## src/rtl/divider_sequencer.sv

```systemverilog
// Programmable clock divider with a valid/ready config port.
// Divisor changes are applied only at a half-period boundary.
module divider_sequencer #(
  parameter int WIDTH = 15,
  parameter int unsigned DEFAULT_HALF = 24999
) (
  input  logic             clockin,
  input  logic             reset,
  input  logic             cfg_valid,
  output logic             cfg_ready,
  input  logic [WIDTH-1:0] cfg_half,
  input  logic             cfg_oneshot,
  input  logic             start,
  input  logic             stop,
  output logic             clockout,
  output logic             tick,
  output logic             busy,
  output logic             done
);

  typedef enum logic {IDLE, RUN} state_t;

  state_t           state;
  logic [WIDTH-1:0] count;
  logic [WIDTH-1:0] active_half;
  logic             active_oneshot;
  logic [WIDTH-1:0] shadow_half;
  logic             shadow_oneshot;
  logic             pending;
  logic             xfer;
  logic             wrap;

  assign cfg_ready = ~pending;
  assign xfer      = cfg_valid & cfg_ready;
  assign wrap      = (count == active_half);

  // Sequencer: handshake, counter, toggle, boundary apply, one-shot
  always_ff @(posedge clockin) begin
    if (reset) begin
      state          <= IDLE;
      count          <= '0;
      active_half    <= WIDTH'(DEFAULT_HALF);
      active_oneshot <= 1'b0;
      shadow_half    <= '0;
      shadow_oneshot <= 1'b0;
      pending        <= 1'b0;
      clockout       <= 1'b0;
      tick           <= 1'b0;
      done           <= 1'b0;
      busy           <= 1'b0;
    end else begin
      tick <= 1'b0;
      done <= 1'b0;
      case (state)
        IDLE: begin
          if (xfer) begin
            active_half    <= cfg_half;
            active_oneshot <= cfg_oneshot;
          end
          if (start && !stop) begin
            state    <= RUN;
            busy     <= 1'b1;
            count    <= '0;
            clockout <= 1'b0;
          end
        end
        RUN: begin
          if (stop) begin
            state    <= IDLE;
            busy     <= 1'b0;
            count    <= '0;
            clockout <= 1'b0;
            // Leaving RUN: a held config goes live now
            if (pending) begin
              active_half    <= shadow_half;
              active_oneshot <= shadow_oneshot;
              pending        <= 1'b0;
            end else if (xfer) begin
              active_half    <= cfg_half;
              active_oneshot <= cfg_oneshot;
            end
          end else begin
            if (xfer) begin
              shadow_half    <= cfg_half;
              shadow_oneshot <= cfg_oneshot;
              pending        <= 1'b1;
            end
            if (wrap) begin
              count    <= '0;
              tick     <= 1'b1;
              clockout <= ~clockout;
              if (pending) begin
                active_half    <= shadow_half;
                active_oneshot <= shadow_oneshot;
                pending        <= 1'b0;
              end
              // Falling toggle ends a one-shot period
              if (active_oneshot && clockout) begin
                state <= IDLE;
                busy  <= 1'b0;
                done  <= 1'b1;
              end
            end else begin
              count <= count + 1'b1;
            end
          end
        end
        default: state <= IDLE;
      endcase
    end
  end

endmodule
```

## config.mk

```make
export PLATFORM = ihp-sg13g2
export DESIGN_NAME = divider_sequencer
export DESIGN_NICKNAME = d
export VERILOG_FILES = /design/src/rtl/divider_sequencer.sv
export SDC_FILE = /design/constraint.sdc
export NUM_CORES = 1
export LEC_CHECK = 0
export BUFFER_PORTS_ARGS = -buffer_cell sg13g2_buf_2
export CAP_MARGIN = 20
export CORE_ASPECT_RATIO = 0.75
export CORE_MARGIN = 20
export CORE_UTILIZATION = 63
export CTS_CLUSTER_DIAMETER = 200
export DETAILED_ROUTE_END_ITERATION = 10
export PLACE_DENSITY = 0.95
export SYNTH_ARGS = -nofsm -noshare
export SYNTH_HDL_FRONTEND = slang
export SYNTH_SLANG_ARGS = --single-unit
```

## constraint.sdc

```tcl
create_clock -name clockin -period 3.5 [get_ports clockin]
set_input_delay 0.175 -clock clockin [delete_from_list [all_inputs] [get_ports clockin]]
set_output_delay 0.175 -clock clockin [all_outputs]
set_load 0.03 [all_outputs]
```

; ---- After elaboration in Yosys (flattened, before gate mapping)
; Cells that the tools add are included.
[word_totals]
ff_bits = 53
input_bits = 21
output_inout_bits = 5
wordCells = 68
[op_classes]
n_addsub = 1
eq_ne = 5
muxes = 36
bitwise_logic = 6
n_reduce_logical = 9
[ops]
columns = cell, n
row1 = 2-to-1 mux 15 bit, 8
row2 = one-hot mux 15 bit (2 select lines), 2
row3 = 2-to-1 mux 1 bit, 22
row4 = adder 15 x 1 -> 15 bit (second input constant), 1
row5 = equality test 15 bit, 1
row6 = != test 3 x 2 -> 1 bit (second input constant), 3
row7 = one-hot mux 1 bit (2 select lines), 4
row8 = AND reduction 3 bit, 2
row9 = NOT 1 bit, 5
row10 = AND reduction 2 bit, 2
row11 = OR reduction 4 bit, 1
row12 = OR reduction 3 bit, 1
row13 = logical AND 1 bit, 2
row14 = != test 2 bit (second input constant), 1
row15 = bitwise AND 1 bit, 1
row16 = logical NOT 1 bit, 1

; ---- Logic depth before layout (Yosys ltp)
; Gate-level depths: netlist (run 1).
[logic_depth]
depth_word = 6
depth_mapped = 8
mapped_depth_nobuf = 5

; ---- Worst setup path after synthesis (run 1)
; No wires, ideal clock.
[synth_path]
kind = reg2reg
start = register count[12]
end = register active_half[5]
setup_time_ns = 0.122
arrival_time_ns = 1.151
required_time_ns = 3.378
setup_slack_ns = 2.227
path_stages_with_launch = 9
path_buffers = 3
period_less_slack_ns = 1.273
path_cell_list = dfrbpq_1 > xor2_1 > nor4_1 > nand4_1 > buf_4 > o21ai_1 > buf_8 > buf_16 > mux2_1
[synth_via]
elab_chain_len = 3
[synth_rtl]
columns = element, line
row1 = "start, declared", 24  ; logic [WIDTH-1:0] count;
row2 = "start signal, assigned", 104  ; count <= count + 1'b1;
row3 = equality test 15 bit, 35  ; assign wrap = (count == active_half);
row4 = != test 3 x 2 -> 1 bit (no line), -
row5 = AND reduction 2 bit (no line), -
row6 = "end signal, assigned", 42  ; active_half <= WIDTH'(DEFAULT_HALF);
row7 = "end signal, assigned", 57  ; active_half <= cfg_half;
row8 = "end signal, assigned", 75  ; active_half <= shadow_half;
row9 = "end, declared", 25  ; logic [WIDTH-1:0] active_half;
; No other way between the ends.
; A chain may end at the register's enable or synchronous reset.

; ---- Worst setup path after layout (run 1)
[layout_path]
start = register count[3]
end = register active_half[2]
; Same word-level chain as after synthesis.

==> flow_metrics.tcl, run 1 <==
set metrics [dict create \
    drive_above_1_share_pct 9.732 \
    grt_max_degree 9 \
    start_kind "flip-flop" \
    startpoint "count[3]$_SDFFE_PP0P_" \
    gp_congestion 0.5036 \
    area_growth_pct 13.62 \
    yosysWarnings 1 \
    grt_pass1_wl_mm 14.70 \
    placed_area_um2 5786 \
    cts_tree "done" \
    firstDrtPassIters 4 \
    syn_inst 319 \
    synth.distinct_cells 27 \
    rows 20 \
    cts-resized-gates 0 \
    via_count 2313 \
    fin_crit_ns 1.839 \
    fin_area_um2 5933 \
    clockBufferDepth 2 \
    hold_viol 0 \
    die_x_um 145.1 \
    cts.sinks 53 \
    ys_seq_area_share_pct 49.72 \
    num_io_pins 26 \
    synth-seq-cells 53 \
    rsz0062_at_grt "false" \
    period_share_pct 52.55 \
    drv_cap 0 \
    required_ns 3.62 \
    tap_cells 0 \
    clk_pin_slew_ns 0.05 \
    tightest_slew_ns 0.3063 \
    hold_buffers 0 \
    path_max_fanout 8 \
    grt-ovfl-total 0 \
    initial_core_util_pct 66.01 \
    p_per_area_nw_per_um2 194.6 \
    holdCritPathClass "input port to flip-flop" \
    clock_skew_ns 0.005329 \
    cp-end-kind "flip-flop" \
    peakVddDrop_mv 2.048 \
    tns_ns 0 \
    drv_fanout 0 \
    viasPerCell 5.628 \
    fill_cells 345 \
    drv_slew 0 \
    synth_top_flop_cell "dfrbpq_1" \
    regToRegSetupSlack_ns 1.66 \
    fin_cells 411 \
    dp_cells 399 \
    multiInputGateArea_um2 2364 \
    clock_latency_ns 0.23 \
    min_path_cells 3 \
    wl_per_cell_um 21.40 \
    drtIter0Drc 139 \
    dpl.hpwl_mm 7.048 \
    grt_usage_pct 7.439 \
    critPathArrivalTime_ns 1.96 \
    syn-cell-area_um2 5222 \
    root_buffer "buf_4" \
    timing.fmax_mhz 543.7 \
    antennaDiodeCount 0 \
    routed_wl_mm 8.796 \
    die_h_um 118.8 \
    fin_nets 431 \
    relSlewSlack_pct 87.78 \
    route.detailed.drc 0 \
    worstHoldStart "cfg_half[7]" \
    core_um2 7911 \
    grt_pass1_vias 2464 \
    fin_util_pct 75.00 \
    drtAntennaViolNets 0 \
    p_leak_nw 152.0 \
    outcome "complete, no violations" \
    antenna_found_initial 0 \
    path_class "flip-flop to flip-flop" \
    rr_worst_depth 7 \
    h-tree-depth 3 \
    r2r_end "active_half[2]$_SDFFE_PP1P_" \
    port_buffers 25 \
    final-seq-area_um2 2596 \
    reg2reg_from "count[3]$_SDFFE_PP0P_" \
    setup_viol 0 \
    cts_made_buffers 9 \
    avgSynthCellArea_um2 16.37 \
    cts_setup_buffers 0 \
    holdPathEnd "shadow_half[7]$_SDFFE_PP0P_" \
    dieArea_um2 17250 \
]
## cell families after synthesis
kind of cell,share of synthesized area [%]
and+or+nand+nor,24.84
DFF,49.72
AOI/OAI and AO/OA,6.879
buffers and inverters,4.865
xor gates and xnor gates,7.783
muxes,5.768
other,0.1390
## state kept, by name (all words and copies together) (netlist names)
signal	count
active_oneshot	1
done	1
count	15
shadow_oneshot	1
state	1
tick	1
busy	1
active_half	15
clockout	1
shadow_half	15
pending	1
## critical path: stages, from the launching register on
cell,delay [ns]
dfrbpq_1,0.23
xor2_1,0.12
nor4_1,0.19
nand4_1,0.20
o21ai_1,0.27
buf_1,0.22
buf_1,0.26
mux2_2,0.23
## Yosys cell counts (2+ instances only)
library cell / number / area [um2]
nor4_1: 8 / 87.09
nand2b_1: 3 / 27.22
nand2_1: 61 / 442.7
xor2_1: 16 / 232.2
nor3_1: 7 / 63.50
and2_1: 2 / 18.14
a21oi_1: 28 / 254.0
nand4_1: 4 / 43.55
mux2_1: 10 / 181.4
nor2b_1: 12 / 108.9
xnor2_1: 12 / 174.2
nor2_1: 19 / 137.9
buf_1: 16 / 116.1
o21ai_1: 9 / 81.65
mux2_2: 6 / 119.8
or2_1: 9 / 81.65
nand3_1: 19 / 172.4
inv_1: 10 / 54.43
nand3b_1: 8 / 101.6
dfrbpq_1: 53 / 2596
## metal layers
layer   routed length, um  share of wire (%)  vias to the layer above  global-route usage (%)
Metal5                  0                  0                        -                       0
Metal4                231                2.6                        0                  0.1099
Metal3               3843                 44                       57                   11.69
Metal2               4721                 54                     1023                   18.93
Metal1                  -                  -                     1233                       -
## layout by cell type, fill, tap and decap left out, drive strengths merged
| cell type | Yosys | final |
|---|---|---|
| nor4 | 8 | 8 |
| nand3b | 8 | 8 |
| or3 | 1 | 1 |
| or2 | 9 | 9 |
| inv | 10 | 13 |
| nand2b | 3 | 3 |
| xnor2 | 12 | 12 |
| nor2 | 19 | 19 |
| a21o | 1 | 1 |
| buf | 19 | 56 |
| nand4 | 4 | 4 |
| o21ai | 9 | 9 |
| nand2 | 61 | 61 |
| tiehi | 1 | 53 |
| xor2 | 16 | 16 |
| and2 | 2 | 2 |
| nand3 | 19 | 19 |
| a21oi | 28 | 28 |
| nor2b | 12 | 12 |
| nor3 | 7 | 7 |
| dfrbpq | 53 | 53 |
| a22oi | 1 | 1 |
| mux2 | 16 | 16 |
## worst max path at each step
stage | endpoint | slack (ns) | depth (start not counted)
floorplan | active_half[5]$_SDFFE_PP1P_ | 2.23 | 8
global placement | active_half[0]$_SDFFE_PP1P_ | 1.72 | 7
detailed placement | active_half[2]$_SDFFE_PP1P_ | 1.65 | 7
CTS | active_half[2]$_SDFFE_PP1P_ | 1.63 | 7
global route | active_half[2]$_SDFFE_PP1P_ | 1.49 | 7
finish | active_half[2]$_SDFFE_PP1P_ | 1.66 | 7
## power by group
| group | internal (mW) | total, mW | switching, mW |
|---|---|---|---|
| combinational | 0.0385 | 0.0858 | 0.0473 |
| sequential | 0.833 | 0.842 | 0.00932 |
| clock | 0.0975 | 0.226 | 0.129 |
| total | 0.969 | 1.15 | 0.185 |
## metrics by stage
step,power (mW),setup slack (ns),hold slack (ns)
global placement,0.9336,1.724,0.2870
finish,1.154,1.661,0.1165
floorplan,0.9151,2.227,0.2777
detailed placement,0.9375,1.646,0.2924
global route,1.193,1.488,0.09471
CTS,1.158,1.633,0.1062
## final cells by class
class | instances | area share [%]
clock buffer | 9 | 2.202
sequential | 53 | 43.76
tie | 53 | 6.483
timing repair buffer | 47 | 6.514
clock inverter | 3 | 0.2752
inverter | 10 | 0.9174
multi-input combinational | 236 | 39.85
Power figures use the tool's default switching activity.
==> run 2, diff against run 1 <==
--- a/config.mk
+++ b/config.mk
@@ -5,14 +5,15 @@
 export SDC_FILE = /design/constraint.sdc
 export NUM_CORES = 1
 export LEC_CHECK = 0
+export ABC_AREA = 1
 export BUFFER_PORTS_ARGS = -buffer_cell sg13g2_buf_2
 export CAP_MARGIN = 20
 export CORE_ASPECT_RATIO = 0.75
 export CORE_MARGIN = 20
-export CORE_UTILIZATION = 63
+export CORE_UTILIZATION = 59
 export CTS_CLUSTER_DIAMETER = 200
 export DETAILED_ROUTE_END_ITERATION = 10
-export PLACE_DENSITY = 0.95
+export PLACE_DENSITY = 0.93
 export SYNTH_ARGS = -nofsm -noshare
 export SYNTH_HDL_FRONTEND = slang
 export SYNTH_SLANG_ARGS = --single-unit
==> constraint.sdc (replaced) <==
create_clock -name clockin -period 1.9 [get_ports clockin]
set_input_delay 0.095 -clock clockin [delete_from_list [all_inputs] [get_ports clockin]]
set_output_delay 0.095 -clock clockin [all_outputs]
set_load 0.03 [all_outputs]
==> flow_metrics.tcl, run 2 <==
set metrics [dict create \
    relSlewSlack_pct 81.17 \
    drv_cap 0 \
    path_max_fanout 8 \
    dpl.hpwl_mm 7.263 \
    timing.fmax_mhz 680.1 \
    cts-resized-gates 0 \
    route.detailed.drc 0 \
    drtIter0Drc 151 \
    hold_buffers 0 \
    core_um2 8165 \
    tns_ns 0 \
    fin_area_um2 5984 \
    wl_metal3_mm 3.923 \
    wl_metal2_mm 4.646 \
    cts_setup_buffers 0 \
    synth_top_area_share_pct 49.97 \
    drv_slew 0 \
    start_kind "flip-flop" \
    firstDrtPassIters 4 \
    synthMostInstantiatedCell "dfrbpq_1" \
    placed_area_um2 5837 \
    h-tree-depth 3 \
    clockBufferDepth 2 \
    setup_viol 0 \
    wl_metal4_um 419 \
    place_ws_ns 0.4444 \
    syn-cell-area_um2 5196 \
    required_ns 2.02 \
    top_layer "Metal4" \
    regToRegSetupSlack_ns 0.43 \
    largestRegisters "active_half (15), count (15), shadow_half (15)" \
    num_io_pins 26 \
    r2r_end "active_half[9]$_SDFFE_PP0P_" \
    synth_top_flop_cell "dfrbpq_1" \
    rows 20 \
    clock_latency_ns 0.24 \
    hold_viol 0 \
    grt_pass1_vias 2567 \
    critPathArrivalTime_ns 1.59 \
    period_share_pct 77.39 \
    port_buffers 25 \
    via_count 2529 \
    outcome "complete, no violations" \
    initial_core_util_pct 63.64 \
    p_leak_nw 164.2 \
    root_buffer "buf_4" \
    antenna_found_initial 0 \
    tap_cells 0 \
    cts.sinks 53 \
    grt-ovfl-total 0 \
    grt_max_degree 9 \
    die_x_um 148.4 \
    area_growth_pct 15.15 \
    crit_end "active_half[9]$_SDFFE_PP0P_" \
    dieArea_um2 17990 \
    synth_commonest_cells "53 x dfrbpq_1, 45 x o21ai_1, 44 x nand2_1" \
    path_class "flip-flop to flip-flop" \
    wl_per_cell_um 19.89 \
    gp_congestion 0.4800 \
    fin_nets 472 \
    grt_pass1_wl_mm 14.84 \
    rr_worst_depth 11 \
    antennaDiodeCount 0 \
    fin_util_pct 73.29 \
    tightest_slew_ns 0.4721 \
    startpoint "count[4]$_SDFFE_PP0P_" \
    synth-seq-cells 53 \
    ys_seq_area_share_pct 49.97 \
    clock_skew_ns 0.007487 \
    holdCritPathClass "input port to flip-flop" \
    cp-end-kind "flip-flop" \
    setup_slack_ns 0.4296 \
    synth.distinct_cells 26 \
    yosys-top-cells-area "dfrbpq_1 50%, o21ai_1 7.9%, nand2_1 6.1%" \
    fin_crit_ns 1.470 \
    drtAntennaViolNets 0 \
    routed_wl_mm 8.989 \
    yosysTopAreaCell "dfrbpq_1" \
    grt_usage_pct 7.326 \
    mostFrequentLayoutCells "53 x dfrbpq_1, 53 x tiehi, 45 x o21ai_1, 44 x nand2_1, 44 x inv_1" \
    p_per_area_nw_per_um2 371.9 \
    rsz0062_at_grt "false" \
    die_h_um 121.3 \
    peakVddDrop_mv 3.322 \
    syn_inst 353 \
    clk_pin_slew_ns 0.05 \
    cts_tree "done" \
    yosysWarnings 1 \
    drive_above_1_share_pct 11.06 \
    reg2reg_from "count[4]$_SDFFE_PP0P_" \
    cts_made_buffers 9 \
    fill_cells 377 \
    avgSynthCellArea_um2 14.72 \
    drv_fanout 0 \
    viasPerCell 5.595 \
    finalPower_mw 2.225 \
]
==> run 2: cell count changes after synthesis, moves of 9 or more <==
cell | before | now
nand2_2 | 0 | 9
nand2_1 | 61 | 44
o21ai_1 | 9 | 45
nand4_1 | 4 | 18
or2_1 | 9 | 0
mux2_1 | 10 | 0
inv_1 | 10 | 41
==> run 2: stage by stage <==
stage	hold WS [ns]	cells
6_report	0.02789	452
5_1_grt	0.004084	452
4_1_cts	0.01146	452
3_5_place_dp	0.2646	440
3_3_place_gp	0.2603	440
2_1_floorplan	0.1477	405
==> run 2: worst min path at each step <==
stage,start,end,slack (ns),cells past startpoint
2_1_floorplan,reset,state$_SDFF_PP0_,0.15,1
3_3_place_gp,reset,state$_SDFF_PP0_,0.26,2
3_5_place_dp,reset,count[0]$_SDFFE_PP0P_,0.26,2
4_1_cts,reset,count[0]$_SDFFE_PP0P_,0.01,2
5_1_grt,reset,count[0]$_SDFFE_PP0P_,0.004,2
6_report,reset,count[0]$_SDFFE_PP0P_,0.03,2
==> run 2: final cells by class <==
class	instances	area, um2	share of cell area (%)
tie cells	53	384.7	6.428
multi-input cells	239	2195	36.69
clock inverters	3	16.33	0.2729
flip-flops and latches	53	2596	43.39
repair buffers	52	422.8	7.065
clock buffers	9	130.6	2.183
inverters	43	237.7	3.972
==> run 2: report_power, final <==
| part | internal, mW | total [mW] | switching [mW] |
|---|---|---|---|
| Sequential | 1.56 | 1.58 | 0.0219 |
| Combinational | 0.0921 | 0.230 | 0.138 |
| Clock | 0.179 | 0.414 | 0.235 |
==> run 2: worst max-delay path, cell delays in order (launching register included) <==
cell and delay (ns):
dfrbpq_1 0.23, xor2_1 0.13, nor2_1 0.07, nand2_1 0.08
nor2_1 0.10, nand2_2 0.09, nand2_2 0.06, buf_1 0.17
buf_1 0.20, nand4_1 0.15, nand2_1 0.06, nor2b_1 0.03
==> run 2: layer usage <==
metal	global-route usage (%)	up-vias
Metal5	0	-
Metal1	-	1341
Metal3	11.31	85
Metal2	18.96	1103
Metal4	0.1068	0
==> run 2: cell families (layout without fill, tap and decap cells) <==
family	after synthesis	in the layout	share of synthesized area, %
other	1	53	0.1397
AO/OA/AOI/OAI	68	68	11.94
buffers and inverters	60	107	7.647
XOR/XNOR	15	15	4.190
AND/OR/NAND/NOR	156	156	26.12
flip-flops	53	53	49.97
==> run 3, diff against run 2 <==
==> constraint.sdc (replaced) <==
create_clock -name clockin -period 1.4 [get_ports clockin]
set_input_delay 0.07 -clock clockin [delete_from_list [all_inputs] [get_ports clockin]]
set_output_delay 0.07 -clock clockin [all_outputs]
set_load 0.03 [all_outputs]
==> flow_metrics.tcl, run 3 (synthesis gave the netlist of run 2 again) <==
set metrics [dict create \
    grt-ovfl-total 0 \
    start_kind "input port" \
    num_io_pins 26 \
    fin_crit_ns 1.318 \
    period_share_pct 94.12 \
    placed_area_um2 5890 \
    area_growth_pct 18.44 \
    final_common_cell "tiehi" \
    largestRegisters "active_half (15), count (15), shadow_half (15)" \
    drtAntennaViolNets 0 \
    port_buffers 25 \
    fill_cells 369 \
    setup_viol 0 \
    cts_tree "done" \
    root_buffer "buf_4" \
    clk_pin_slew_ns 0.05 \
    cpPeakStageDelay_ns 0.36 \
    tightest_slew_ns 0.2316 \
    mostFrequentLayoutCells "53 x tiehi, 51 x dfrbpq_1, 45 x o21ai_1, 44 x nand2_1, 44 x inv_1" \
    drv_cap 0 \
    route.detailed.drc 0 \
    tap_cells 0 \
    dpl.hpwl_mm 7.795 \
    grt_usage_pct 7.838 \
    holdCritPathClass "input port to flip-flop" \
    fin_area_um2 6154 \
    tns_ns 0 \
    outcome "complete, no violations" \
    cts_made_buffers 9 \
    routed_wl_mm 9.940 \
    use_metal4_pct 0.1869 \
    p_leak_nw 156.2 \
    viasPerCell 5.756 \
    crit_path_cell_trace "dlygate4sd3_1 -> buf_2 -> inv_1 -> nand2_1 -> nand2_2 -> inv_2 -> nor2_2 -> and2_1 -> nand2_1 -> nor2_1 -> nor2_1 -> nor3_1" \
    die_x_um 148.4 \
    die_h_um 121.3 \
    drv_slew 0 \
    grtUsagemetal2_pct 21.26 \
    grt_pass1_wl_mm 15.85 \
    clock_skew_ns 0.008597 \
    clockBufferDepth 2 \
    cp-end-kind "flip-flop" \
    clock_latency_ns 0.24 \
    core_um2 8165 \
    rows 20 \
    required_ns 1.50 \
    drive_above_1_share_pct 11.97 \
    hold_viol 0 \
    drv_fanout 0 \
    initial_core_util_pct 63.64 \
    grt_max_degree 9 \
    regToRegSetupSlack_ns 0.14 \
    grt.busiest_layer "Metal2" \
    use_metal3_pct 11.33 \
    grt_pass1_vias 2612 \
    path_class "input port to flip-flop" \
    peakVddDrop_mv 6.621 \
    cts.sinks 53 \
    rsz0062_at_grt "false" \
    dieArea_um2 17990 \
    critPathArrivalTime_ns 1.42 \
    via_count 2694 \
    fin_nets 488 \
    wl_per_cell_um 21.24 \
    relSlewSlack_pct 90.76 \
    gp_congestion 0.4797 \
    h-tree-depth 3 \
    firstDrtPassIters 4 \
    antennaDiodeCount 0 \
    drtIter0Drc 155 \
    antenna_found_initial 0 \
    slowest_stage "dlygate4sd3_1" \
    path_max_fanout 8 \
    p_per_area_nw_per_um2 495.3 \
    timing.fmax_mhz 758.9 \
]
==> run 3: cell count changes in the layout (fill, tap and decap cells not counted), sizes merged <==
cell,previous run,this run
buf,61,75
dlygate4sd3,0,2
==> run 3: timing repair <==
action,CTS,global route
setup endpoints to repair,0,24
hold endpoints to repair,3,0
setup buffers,0,9
hold buffers,2,0
gates resized for setup,0,6
==> run 3: final timing paths <==
check | from | endpoint | cells past startpoint
worst min register to register | shadow_half[4]$_SDFFE_PP0P_ | shadow_half[4]$_SDFFE_PP0P_ | 2
worst max register to register | count[9]$_SDFFE_PP0P_ | count[14]$_SDFFE_PP0P_ | 8
worst min-delay path | cfg_half[14] | shadow_half[14]$_SDFFE_PP0P_ | 3
worst max-delay path | stop | count[10]$_SDFFE_PP0P_ | 12
==> run 3: metal layers <==
metal   wire, um  vias to the layer above
Metal1         -                     1372
Metal2      5153                     1186
Metal3      4022                      134
Metal4       734                        2
Metal5        30                        -
==> run 3: layout make-up <==
cell class,count,area [um2],area share [%]
sequential,53,2600,42.25
multi-input combinational,239,2195,35.67
timing repair buffer,68,589.7,9.581
tie,53,384.7,6.250
inverter,43,237.7,3.862
clock buffer,9,130.6,2.123
clock inverter,3,16.33,0.2653
==> run 3: where the power goes <==
part / switching [mW] / internal [mW]
registers: 0.0318 / 2.12
logic: 0.198 / 0.140
clock network: 0.319 / 0.243
==> run 3: stage by stage <==
step / power [mW] / hold slack, ns / setup slack [ns] / cells / util, %
floorplan: 2.394 / 0.1227 / 0.2837 / 405 / -
global placement: 2.470 / 0.2365 / 0.1469 / 445 / 72.13
detailed placement: 2.490 / 0.2380 / 0.08304 / 445 / 72.13
CTS: 3.044 / 0.03228 / 0.02931 / 459 / 74.33
global route: 3.147 / 0.01752 / 0.01403 / 468 / 75.38
finish: 3.048 / 0.04382 / 0.08238 / 468 / 75.38
==> run 3: worst max-delay path, delay by kind of cell <==
kind	cells	cell delay (ns)
buffers and inverters	4	0.60
AND/OR/NAND/NOR	8	0.74
